**src/rtl/alu_seq_pkg.sv**
```systemverilog
// alu_seq_pkg: shared opcodes, instruction layout and FSM state type for the alu op sequencer.
package alu_seq_pkg;

    localparam int INSTR_W = 11;
    localparam int IMM_W   = 4;

    localparam logic [2:0] ALU_ADD  = 3'd0;
    localparam logic [2:0] ALU_SUB  = 3'd1;
    localparam logic [2:0] ALU_AND  = 3'd2;
    localparam logic [2:0] ALU_OR   = 3'd3;
    localparam logic [2:0] ALU_XOR  = 3'd4;
    localparam logic [2:0] ALU_NAND = 3'd5;
    localparam logic [2:0] ALU_NOR  = 3'd6;
    localparam logic [2:0] ALU_XNOR = 3'd7;

    typedef enum logic {IDLE, HOLD} state_t;

    typedef struct packed {
        logic       ld;
        logic [2:0] sel;
        logic [1:0] dst;
        logic [1:0] ra;
        logic [1:0] rb;
        logic       lsb;
    } instr_t;

    // Load immediates overlay the low four bits of the operand fields.
    function automatic logic [IMM_W-1:0] imm_of(instr_t i);
        return {i.ra[0], i.rb, i.lsb};
    endfunction

endpackage

```
**src/rtl/alu_op_sequencer_alu.sv**
```systemverilog
// alu: 4-bit combinational ALU; carry is add carry-out or subtract borrow, zero for logic ops.
module alu
    import alu_seq_pkg::*;
(
    input  logic [3:0] A,
    input  logic [3:0] B,
    input  logic [2:0] sel,
    output logic [3:0] Y,
    output logic       carry
);
    logic [4:0] sum;
    logic [4:0] dif;

    assign sum = {1'b0, A} + {1'b0, B};
    assign dif = {1'b0, A} - {1'b0, B};

    always_comb begin
        Y     = '0;
        carry = 1'b0;
        case (sel)
            ALU_ADD:  {carry, Y} = sum;
            ALU_SUB:  {carry, Y} = dif;
            ALU_AND:  Y = A & B;
            ALU_OR:   Y = A | B;
            ALU_XOR:  Y = A ^ B;
            ALU_NAND: Y = ~(A & B);
            ALU_NOR:  Y = ~(A | B);
            default:  Y = ~(A ^ B);
        endcase
    end

endmodule

```
**src/rtl/alu_op_sequencer.sv**
```systemverilog
// alu_op_sequencer: valid/ready ALU command front-end with 4x4 regfile and registered result stream.
// Define ALU_SEQ_ZERO_FLAG_EN to add the registered out_zero result flag.
module alu_op_sequencer
    import alu_seq_pkg::*;
#(
    parameter logic [3:0] RESET_VAL = 4'h0,
    parameter int         CNT_W     = 8
) (
    input  logic               clk,
    input  logic               rst,
    input  logic               in_valid,
    output logic               in_ready,
    input  logic [INSTR_W-1:0] in_instr,
    output logic               out_valid,
    input  logic               out_ready,
    output logic [1:0]         out_dst,
    output logic [3:0]         out_y,
    output logic               out_carry,
`ifdef ALU_SEQ_ZERO_FLAG_EN
    output logic               out_zero,
`endif
    output logic [CNT_W-1:0]   retired
);
    state_t           state_q, state_d;
    logic [3:0]       regs_q [4];
    logic [1:0]       dst_q;
    logic [3:0]       y_q, y_d, alu_y;
    logic             carry_q, carry_d, alu_c;
    logic [CNT_W-1:0] retired_q;
    logic             accept, fire;
    instr_t           ins;

    assign ins = instr_t'(in_instr);

    alu u_alu (
        .A     (regs_q[ins.ra]),
        .B     (regs_q[ins.rb]),
        .sel   (ins.sel),
        .Y     (alu_y),
        .carry (alu_c)
    );

    always_comb begin
        in_ready = !rst && (state_q == IDLE || out_ready);
        accept   = in_valid && in_ready;
        fire     = (state_q == HOLD) && out_ready;
        y_d      = ins.ld ? imm_of(ins) : alu_y;
        carry_d  = !ins.ld && alu_c;
        state_d  = accept ? HOLD : (fire ? IDLE : state_q);
    end

    // Operands are read from the pre-edge regfile; the write lands at the accept edge.
    always_ff @(posedge clk) begin
        if (rst) begin
            state_q   <= IDLE;
            dst_q     <= '0;
            y_q       <= '0;
            carry_q   <= 1'b0;
            retired_q <= '0;
            for (int i = 0; i < 4; i++) regs_q[i] <= RESET_VAL;
        end else begin
            state_q <= state_d;
            if (accept) begin
                regs_q[ins.dst] <= y_d;
                dst_q           <= ins.dst;
                y_q             <= y_d;
                carry_q         <= carry_d;
            end
            if (fire) retired_q <= retired_q + CNT_W'(1);
        end
    end

    assign out_valid = state_q == HOLD;
    assign out_dst   = dst_q;
    assign out_y     = y_q;
    assign out_carry = carry_q;
    assign retired   = retired_q;

`ifdef ALU_SEQ_ZERO_FLAG_EN
    logic zero_q;

    always_ff @(posedge clk) begin
        if (rst) zero_q <= 1'b0;
        else if (accept) zero_q <= y_d == 4'h0;
    end

    assign out_zero = zero_q;
`endif

endmodule

```
**config.mk**
```make
export PLATFORM = ihp-sg13g2
export DESIGN_NAME = alu_op_sequencer
export DESIGN_NICKNAME = d
export VERILOG_FILES = /design/src/rtl/alu_seq_pkg.sv /design/src/rtl/alu_op_sequencer_alu.sv /design/src/rtl/alu_op_sequencer.sv
export SDC_FILE = /design/constraint.sdc
export NUM_CORES = 1
export LEC_CHECK = 0
export BUFFER_PORTS_ARGS = -buffer_cell sg13g2_buf_2
export CELL_PAD_IN_SITES_DETAIL_PLACEMENT = 0
export CELL_PAD_IN_SITES_GLOBAL_PLACEMENT = 2
export CORE_ASPECT_RATIO = 1.75
export CORE_MARGIN = 17
export CORE_UTILIZATION = 42
export DETAILED_ROUTE_END_ITERATION = 16
export PLACE_DENSITY = 0.94
export SYNTH_ARGS = -nofsm -noshare
export SYNTH_HDL_FRONTEND = slang
export SYNTH_SLANG_ARGS = --single-unit
```
**constraint.sdc**
```tcl
create_clock -name clk -period 3.9 [get_ports clk]
set_input_delay 0.195 -clock clk [delete_from_list [all_inputs] [get_ports clk]]
set_output_delay 0.195 -clock clk [all_outputs]
set_load 0.01 [all_outputs]
```
==> results of run 1 <==
==> synthesized netlist by cell type, types with 2 or more instances <==
library cell / count
buf_2: 4
nor4_1: 2
a221oi_1: 7
nand2_1: 22
nand3_1: 6
mux2_1: 8
or3_1: 2
mux4_1: 8
mux2_2: 2
buf_4: 2
and2_1: 9
and3_1: 3
a21o_1: 4
nor2_1: 25
inv_1: 12
o21ai_1: 31
dfrbpq_1: 32
xor2_1: 5
a22oi_1: 2
nand2b_1: 7
buf_8: 5
xnor2_1: 7
or2_1: 3
nand3b_1: 10
a21oi_1: 15
buf_1: 5
nor2b_1: 8
nand4_1: 3
==> report_power, final <==
part           switching, W  internal (W)   total, W
combinational     0.0000484     0.0000396  0.0000880
clock             0.0000735     0.0000841   0.000158
sequential       0.00000500      0.000457   0.000462
==> metrics by stage <==
step / cell area (sq um) / power (W) / setup WS (ns)
2_1_floorplan: 4340 / 0.000534 / 2.44
3_3_place_gp: 4470 / 0.000554 / 2.09
3_5_place_dp: 4470 / 0.000554 / 2.11
4_1_cts: 4600 / 0.000711 / 2.24
5_1_grt: 4600 / 0.000735 / 2.10
6_report: 4600 / 0.000708 / 2.25
==> layout by cell type (no fill, tap or decap), types with 4 or more instances in the layout <==
cell type	netlist	final
nor2b_1	8	8
a21o_1	4	4
buf_2	4	31
inv_1	12	12
o21ai_1	31	31
nand3_1	6	6
xnor2_1	7	7
and2_1	9	9
dfrbpq_1	32	32
buf_1	5	16
mux4_1	8	8
nor2_1	25	25
mux2_1	8	8
nand2b_1	7	7
a221oi_1	7	7
buf_4	2	9
nand3b_1	10	10
a21oi_1	15	15
tiehi	1	32
nand2_1	22	22
xor2_1	5	5
==> worst max-delay path by stage <==
stage                  from            to  slack (ns)  depth (start not counted)
2_1_floorplan   in_instr[1]  regs_q[2][3]        2.44                          9
3_3_place_gp    in_instr[3]      out_y[2]        2.09                          9
3_5_place_dp    in_instr[3]  regs_q[2][3]        2.11                          9
4_1_cts        regs_q[2][0]  regs_q[2][3]        2.24                          8
5_1_grt        regs_q[2][0]  regs_q[2][3]        2.10                          8
6_report       regs_q[2][1]  regs_q[2][3]        2.25                          8
==> logic make-up (layout without fill, tap and decap cells) <==
family / count (synthesis) / count (layout) / share of synthesized area
AO/OA/AOI/OAI: 60 / 60 / 0.147
XOR/XNOR: 12 / 12 / 0.0423
buffers and inverters: 29 / 68 / 0.0803
flip-flops: 32 / 32 / 0.381
multiplexers: 18 / 18 / 0.119
other: 1 / 32 / 0.00176
AND/OR/NAND/NOR: 104 / 104 / 0.228
==> registers in the layout (all words and copies together) (netlist names) <==
| name | count |
|---|---|
| regs_q | 16 |
| retired | 8 |
| out_y | 4 |
| out_dst | 2 |
| out_carry | 1 |
| out_valid | 1 |
==> worst register-to-register path, delay by kind of cell (launching register included) <==
kind / cells / stage delay (ns)
AO/OA/AOI/OAI: 4 / 0.53
buffers and inverters: 1 / 0.16
flip-flops: 1 / 0.20
multiplexers: 2 / 0.48
AND/OR/NAND/NOR: 1 / 0.17
==> area by class of cell <==
class | count | area (sq um)
clock buffer | 9 | 131
fill | 596 | 4960
inverter | 12 | 65.3
multi-input combinational | 194 | 2210
sequential | 32 | 1570
tie | 32 | 232
timing repair buffer | 47 | 397
==> layer usage <==
layer	vias to the layer above	part of all wire
Metal1	1044	-
Metal5	-	0
Metal4	0	0.025
Metal3	44	0.34
Metal2	845	0.63
==> results.sh, run 1 <==
export IMPL_yosysWarnings=1
export IMPL_antenna_cells=0
export IMPL_worstHoldStart="in_valid"
export IMPL_ant_nets=0
export IMPL_drtPass1Iterations=4
export IMPL_finalWeightedCongestion=0.485
export IMPL_fin_cells=326
export IMPL_synth_cells=256
export IMPL_vias=1933
export IMPL_cp_slowest_cell="mux4_1"
export IMPL_hp_class="input port to register"
export IMPL_metal3WireLength_um=2600
export IMPL_worstRegToRegCells=8
export IMPL_power_leakage_nw=322
export IMPL_hold_violations=0
export IMPL_drt_initial_drc_count=101
export IMPL_cts_made_buffers=9
export IMPL_maxCapViolations=0
export IMPL_root_buffer="buf_4"
export IMPL_grt_max_degree=9
export IMPL_die_width_um=109
export IMPL_finalSetupViolCount=0
export IMPL_metal2_length_um=4820
export IMPL_critPathMaxFanout=6
export IMPL_holdWs_ns=0.147
export IMPL_fin_nets=343
export IMPL_critPathArrivalTime_ns=1.76
export IMPL_holdPathStages=3
export IMPL_regToRegSetupSlack_ns=2.25
export IMPL_rows=34
export IMPL_power_density_nw_per_um2=154
export IMPL_grt_ovfl_total=0
export IMPL_ctsResizeCount=0
export IMPL_clk_latency_ns=0.22
export IMPL_grt_pass1_wl_um=12100
export IMPL_rsz0062_at_grt="false"
export IMPL_n_tap_cell=0
export IMPL_max_clock_freq_mhz=606
export IMPL_rr_startpoint="regs_q[2][1]"
export IMPL_layout_min_cycle_time_ns=1.65
export IMPL_critPathMaxStageDelay_ns=0.24
export IMPL_start_util=0.430
export IMPL_wl_um=7610
export IMPL_peakVddDrop_mv=1.29
export IMPL_antenna_found_initial=0
export IMPL_top_usage_layer="Metal2"
export IMPL_ys_flop_type="dfrbpq_1"
export IMPL_synth_top_area_share=0.381
export IMPL_required_ns=4.00
export IMPL_grt_util_all_layers=0.0626
export IMPL_worstPathCellList="mux4_1 > buf_1 > a22oi_1 > or3_1 > a221oi_1 > mux2_2 > a21oi_2 > a21o_1"
export IMPL_yosysUniqueCellTypes=35
export IMPL_drc=0
export IMPL_period_share=0.423
export IMPL_io_pins=32
export IMPL_end_kind="register"
export IMPL_crit_type="register to register"
export IMPL_slew_viol_final=0
export IMPL_slew_headroom=0.835
export IMPL_cts_max_path_buffers=2
export IMPL_final_setup_tns_ns=0
export IMPL_ys_seq_area_frac=0.381
export IMPL_use_metal4=0.000840
export IMPL_clock_sinks=32
export IMPL_drt_wirelength_per_cell_um=23.4
export IMPL_crit_buf_inv=1
export IMPL_avgSynthCellArea_sq_um=16.1
export IMPL_tightest_slew_ns=0.413
export IMPL_hold_buffers=0
export IMPL_fin_skew_ns=0.00258
export IMPL_post_cts_setup_buffers=0
export IMPL_numPortBuffers=31
export IMPL_area_growth_pct=11.9
export IMPL_grt_pass1_vias=1922
export IMPL_cts_tree="done"
export IMPL_h_tree_depth=3
export IMPL_hpwl_um=6180
export IMPL_status="finished, final reports clean"
export IMPL_netlist_area_sq_um=4110
export IMPL_coreArea_sq_um=9560
export IMPL_wl_metal4_um=191
export IMPL_final_core_util=0.481
export IMPL_start_kind="register"
export IMPL_synth_seq_cells=32
export IMPL_hold_end="out_valid"
export IMPL_use_metal3=0.0721
export IMPL_die_h_um=165
export IMPL_grt_util_metal2=0.198
export IMPL_crit_family="compound AO/OA/AOI/OAI gates"
export IMPL_viasPerCell=5.93
export IMPL_cts_clk_slew_worst_paths_ns=0.04
export IMPL_synth_area_leaders="dfrbpq_1, mux4_1, o21ai_1"
export IMPL_drv_fanout=0
export IMPL_drive_gt1_frac=0.138
export IMPL_r2r_end="regs_q[2][3]"
export IMPL_die_area_sq_um=17900
export IMPL_dp_cells=317
export IMPL_yosys_area_top_type="dfrbpq_1"
Power figures use the tool's default switching activity.
==> run 2: changes to the inputs <==
--- a/config.mk
+++ b/config.mk
@@ -10,9 +10,9 @@
 export CELL_PAD_IN_SITES_GLOBAL_PLACEMENT = 2
 export CORE_ASPECT_RATIO = 1.75
 export CORE_MARGIN = 17
-export CORE_UTILIZATION = 42
+export CORE_UTILIZATION = 35
 export DETAILED_ROUTE_END_ITERATION = 16
-export PLACE_DENSITY = 0.94
+export PLACE_DENSITY = 0.84
 export SYNTH_ARGS = -nofsm -noshare
 export SYNTH_HDL_FRONTEND = slang
 export SYNTH_SLANG_ARGS = --single-unit
==> constraint.sdc (replaced) <==
create_clock -name clk -period 1.5 [get_ports clk]
set_input_delay 0.075 -clock clk [delete_from_list [all_inputs] [get_ports clk]]
set_output_delay 0.075 -clock clk [all_outputs]
set_load 0.01 [all_outputs]
==> run 2 against run 1 <==
Hold slack got worse by 0.061 ns. Die area grew 15%. Setup slack got worse by 2.2 ns. Combinational power grew to 2.9 times the previous value. Clock-buffer cell count unchanged. Sequential cell count stayed put. First-iteration DRC count increased by 4.0%. Maximum frequency increased by 10%. Cell count up 8.0%. Critical path depth down 1.
==> results.sh, run 2 (synthesized netlist as in run 1, its figures left out) <==
export IMPL_largest_reg_flops=16
export IMPL_io_pins=32
export IMPL_power_leakage_nw=421
export IMPL_grt_pass1_wl_um=12900
export IMPL_die_h_um=177
export IMPL_coreArea_sq_um=11400
export IMPL_clk_latency_ns=0.17
export IMPL_wl_um=8100
export IMPL_fin_area_sq_um=4920
export IMPL_drive_gt1_frac=0.168
export IMPL_grt_ovfl_total=0
export IMPL_fin_skew_ns=0.00216
export IMPL_hold_end="out_valid"
export IMPL_finalPower_w=0.00213
export IMPL_die_area_sq_um=20600
export IMPL_root_buffer="buf_8"
export IMPL_ant_nets=0
export IMPL_finalSetupViolCount=0
export IMPL_drtPass1Iterations=4
export IMPL_maxCapViolations=0
export IMPL_end_kind="register"
export IMPL_slew_headroom=0.838
export IMPL_required_ns=1.50
export IMPL_antenna_found_initial=0
export IMPL_grt_util_all_layers=0.0579
export IMPL_critPathMaxFanout=5
export IMPL_n_tap_cell=0
export IMPL_final_cell_mix="buf_2, buf_1, tiehi, o21ai_1, dfrbpq_1"
export IMPL_drt_wirelength_per_cell_um=23.0
export IMPL_grt_max_degree=9
export IMPL_max_clock_freq_mhz=669
export IMPL_hp_class="input port to register"
export IMPL_tightest_slew_ns=0.406
export IMPL_use_metal4=0
export IMPL_layout_min_cycle_time_ns=1.49
export IMPL_rr_startpoint="regs_q[1][0]"
export IMPL_use_metal3=0.0717
export IMPL_rows=37
export IMPL_cts_tree="done"
export IMPL_status="finished, final reports clean"
export IMPL_hold_buffers=0
export IMPL_worstHoldStart="in_valid"
export IMPL_period_share=0.997
export IMPL_critPathArrivalTime_ns=1.50
export IMPL_slew_viol_final=0
export IMPL_regToRegSetupSlack_ns=0.005
export IMPL_area_growth_pct=19.5
export IMPL_drc=0
export IMPL_grt_util_metal2=0.176
export IMPL_vias=2061
export IMPL_worstRegToRegCells=7
export IMPL_cts_max_path_buffers=2
export IMPL_numPortBuffers=31
export IMPL_fin_nets=369
export IMPL_clock_sinks=32
export IMPL_drv_fanout=0
export IMPL_r2r_end="out_y[3]"
export IMPL_viasPerCell=5.86
export IMPL_h_tree_depth=3
export IMPL_place_area_sq_um=4630
export IMPL_final_core_util=0.431
export IMPL_cts_made_buffers=9
export IMPL_hold_violations=0
export IMPL_peakVddDrop_mv=6.70
export IMPL_die_width_um=116
export IMPL_finalWeightedCongestion=0.490
export IMPL_grt_pass1_vias=2081
export IMPL_cts_clk_slew_worst_paths_ns=0.03
export IMPL_holdPathStages=3
export IMPL_antenna_cells=0
export IMPL_top_register="regs_q"
export IMPL_start_kind="register"
export IMPL_start_util=0.360
export IMPL_top_usage_layer="Metal2"
export IMPL_power_density_nw_per_um2=433
export IMPL_hpwl_um=6580
export IMPL_drt_initial_drc_count=105
export IMPL_crit_type="register to register"
export IMPL_rsz0062_at_grt="true"
run 2: worst max-delay path: stages (launching register included):
cell      delay, ns
dfrbpq_1       0.19
mux4_1         0.24
buf_1          0.10
nor2b_2        0.09
o21ai_1        0.11
a221oi_1       0.18
mux2_2         0.23
a221oi_1       0.19
run 2: per-layer routing:
layer | routed length [um] | share of wire
Metal3 | 2850 | 0.35
Metal4 | 291 | 0.036
Metal5 | 0 | 0
Metal2 | 4950 | 0.61
run 2: per-stage QoR:
step	TNS, ns	instances	setup slack [ns]	hold slack, ns
after floorplan	0	287	0.149	0.170
after detailed placement	-0.0480	337	-0.0149	0.252
after CTS	0	350	0.00971	0.0739
final	0	352	0.00504	0.0858
after global routing	-0.599	352	-0.0879	0.0791
after global placement	-0.0281	337	-0.00764	0.248
run 2: area by class of cell:
class                      count  area [sq um]
fill                         737          6500
multi-input combinational    194          2230
sequential                    32          1580
timing repair buffer          73           602
tie                           32           232
clock buffer                   9           212
inverter                      12          65.3
run 2: report_power, final:
part,switching [W],internal (W)
logic,0.000134,0.000117
clock network,0.000233,0.000439
registers,0.0000128,0.00119
total,0.000380,0.00175
run 2: worst max path at each step:
stage | startpoint | to | slack, ns | cells past startpoint
final | regs_q[1][0] | out_y[3] | 0.005 | 7
after global routing | regs_q[2][0] | regs_q[1][3] | -0.09 | 8
after CTS | regs_q[2][0] | out_y[3] | 0.01 | 6
after detailed placement | in_instr[3] | out_y[3] | -0.01 | 8
after global placement | in_instr[3] | out_y[3] | -0.008 | 8
after floorplan | regs_q[2][0] | regs_q[2][3] | 0.15 | 8
run 2: timing repair:
item | CTS | global route
pin swaps | 0 | 8
resized for setup | 0 | 9
setup buffers | 4 | 3
setup endpoints to repair | 5 | 15
==> run 3: changes to the inputs <==
--- a/config.mk
+++ b/config.mk
@@ -13,6 +13,7 @@
 export CORE_UTILIZATION = 35
 export DETAILED_ROUTE_END_ITERATION = 16
 export PLACE_DENSITY = 0.84
+export RECOVER_POWER = 100
 export SYNTH_ARGS = -nofsm -noshare
 export SYNTH_HDL_FRONTEND = slang
 export SYNTH_SLANG_ARGS = --single-unit
==> run 3 against run 2 <==
Via count grew 0.39%. Register-to-register slack is essentially flat. Clock skew is essentially flat. Maximum frequency shrank 0.13%. First-iteration DRC count grew 7.6%.
==> results.sh, run 3 (synthesized netlist as in run 1, its figures left out) <==
export IMPL_status="finished, final reports clean"
export IMPL_rows=37
export IMPL_fillers=744
export IMPL_drv_fanout=0
export IMPL_required_ns=1.50
export IMPL_grt_util_all_layers=0.0579
export IMPL_tightest_slew_ns=0.401
export IMPL_finalSetupViolCount=0
export IMPL_power_leakage_nw=421
export IMPL_regToRegSetupSlack_ns=0.003
export IMPL_fin_nets=369
export IMPL_wl_um=8100
export IMPL_fin_skew_ns=0.00226
export IMPL_die_width_um=116
export IMPL_hp_class="input port to register"
export IMPL_final_setup_tns_ns=0
export IMPL_drc=0
export IMPL_hold_violations=0
export IMPL_final_cell_mix="buf_1, tiehi, o21ai_1, dfrbpq_1, nor2_1"
export IMPL_cts_clk_slew_worst_paths_ns=0.03
export IMPL_worstHoldStart="in_valid"
export IMPL_crit_type="register to register"
export IMPL_drt_initial_drc_count=113
export IMPL_fin_cells=352
export IMPL_clock_sinks=32
export IMPL_hpwl_um=6580
export IMPL_slew_headroom=0.840
export IMPL_cts_max_path_buffers=2
export IMPL_r2r_end="out_y[3]"
export IMPL_drive_gt1_frac=0.111
export IMPL_top_register="regs_q"
export IMPL_end_kind="register"
export IMPL_combPwrFrac=0.117
export IMPL_cts_tree="done"
export IMPL_largest_reg_flops=16
export IMPL_grt_pass1_wl_um=12900
export IMPL_die_area_sq_um=20600
export IMPL_grt_max_degree=9
export IMPL_clk_latency_ns=0.17
export IMPL_ant_nets=0
export IMPL_drt_wirelength_per_cell_um=23.0
export IMPL_drtPass1Iterations=4
export IMPL_root_buffer="buf_8"
export IMPL_final_common_cell="buf_1"
export IMPL_layout_min_cycle_time_ns=1.50
export IMPL_rsz0062_at_grt="true"
export IMPL_start_kind="register"
export IMPL_period_share=0.998
export IMPL_vias=2069
export IMPL_antenna_cells=0
export IMPL_hold_buffers=0
export IMPL_slew_viol_final=0
export IMPL_peakVddDrop_mv=5.36
export IMPL_cts_made_buffers=9
export IMPL_coreArea_sq_um=11400
export IMPL_p_sw_frac=0.179
export IMPL_worstRegToRegCells=7
export IMPL_switching_power_w=0.000380
export IMPL_grt_ovfl_total=0
export IMPL_die_h_um=177
export IMPL_cp_startpoint="regs_q[1][0]"
export IMPL_area_growth_pct=18.6
export IMPL_critPathMaxFanout=5
export IMPL_seqPwrFrac=0.567
export IMPL_viasPerCell=5.88
export IMPL_antenna_found_initial=0
export IMPL_n_tap_cell=0
export IMPL_dp_cells=337
export IMPL_grt_pass1_vias=2081
export IMPL_holdPathStages=3
export IMPL_power_density_nw_per_um2=436
export IMPL_start_util=0.360
export IMPL_io_pins=32
export IMPL_maxCapViolations=0
export IMPL_hold_end="out_valid"
export IMPL_finalWeightedCongestion=0.490
export IMPL_critPathArrivalTime_ns=1.50
export IMPL_p_int_w=0.00175
export IMPL_numPortBuffers=31
export IMPL_p_clk_frac=0.316
export IMPL_max_clock_freq_mhz=668
export IMPL_h_tree_depth=3
export IMPL_rr_startpoint="regs_q[1][0]"
-- run 3: changes by cell type in the layout (fill, tap and decap cells not counted) --
cell,before,now
and4_1,0,1
and4_2,1,0
buf_1,36,55
buf_2,36,17
-- run 3: stage by stage --
step	util	hold WS [ns]	setup slack (ns)	instance area, sq um	power, W
global route	0.428	0.0791	-0.0879	4880	0.00221
floorplan	-	0.170	0.149	4340	0.00139
detailed placement	0.406	0.252	-0.0149	4630	0.00146
CTS	0.427	0.0739	0.00971	4870	0.00214
finish	0.428	0.0867	0.00309	4880	0.00213
global placement	0.406	0.248	-0.00764	4630	0.00146
-- run 3: repair_timing --
| action | in CTS | in global routing |
|---|---|---|
| hold endpoints to repair | 0 | 0 |
| setup buffers | 4 | 3 |
| endpoints found under the setup margin | 5 | 15 |
| pin swaps | 0 | 8 |
| resized for setup | 0 | 9 |
-- run 3: power by group through the flow --
stage | clock network [W] | logic, W | registers [W]
6_report | 0.000672 | 0.000248 | 0.00121
5_1_grt | 0.000728 | 0.000275 | 0.00121
4_1_cts | 0.000689 | 0.000246 | 0.00120
3_5_place_dp | 0 | 0.000243 | 0.00121
3_3_place_gp | 0 | 0.000243 | 0.00121
2_1_floorplan | 0 | 0.000176 | 0.00121
-- run 3: metal layers --
| layer | vias to the layer above | track usage | routed length, um |
|---|---|---|---|
| Metal5 | - | 0 | 0 |
| Metal4 | 0 | 0 | 267 |
| Metal3 | 52 | 0.0717 | 2880 |
| Metal2 | 916 | 0.176 | 4950 |
| Metal1 | 1101 | - | - |
-- run 3: critical path, stage by stage (launching register included) --
cell and delay, ns:
dfrbpq_1 0.19, mux4_1 0.24, buf_1 0.10, nor2b_2 0.09, o21ai_1 0.12, a221oi_1 0.18
mux2_2 0.23, a221oi_1 0.19
-- run 3: worst max path at each step --
stage	to	slack, ns
after floorplan	regs_q[2][3]	0.15
after global placement	out_y[3]	-0.008
after detailed placement	out_y[3]	-0.01
after CTS	out_y[3]	0.01
after global routing	regs_q[1][3]	-0.09
final	out_y[3]	0.003
-- run 3: area by class of cell --
| class | count | area (sq um) | share of cell area |
|---|---|---|---|
| flip-flops and latches | 32 | 1580 | 0.323 |
| repair buffers | 73 | 568 | 0.116 |
| inverters | 12 | 65.3 | 0.0134 |
| clock buffers | 9 | 212 | 0.0435 |
| multi-input cells | 194 | 2220 | 0.456 |
| tie cells | 32 | 232 | 0.0476 |
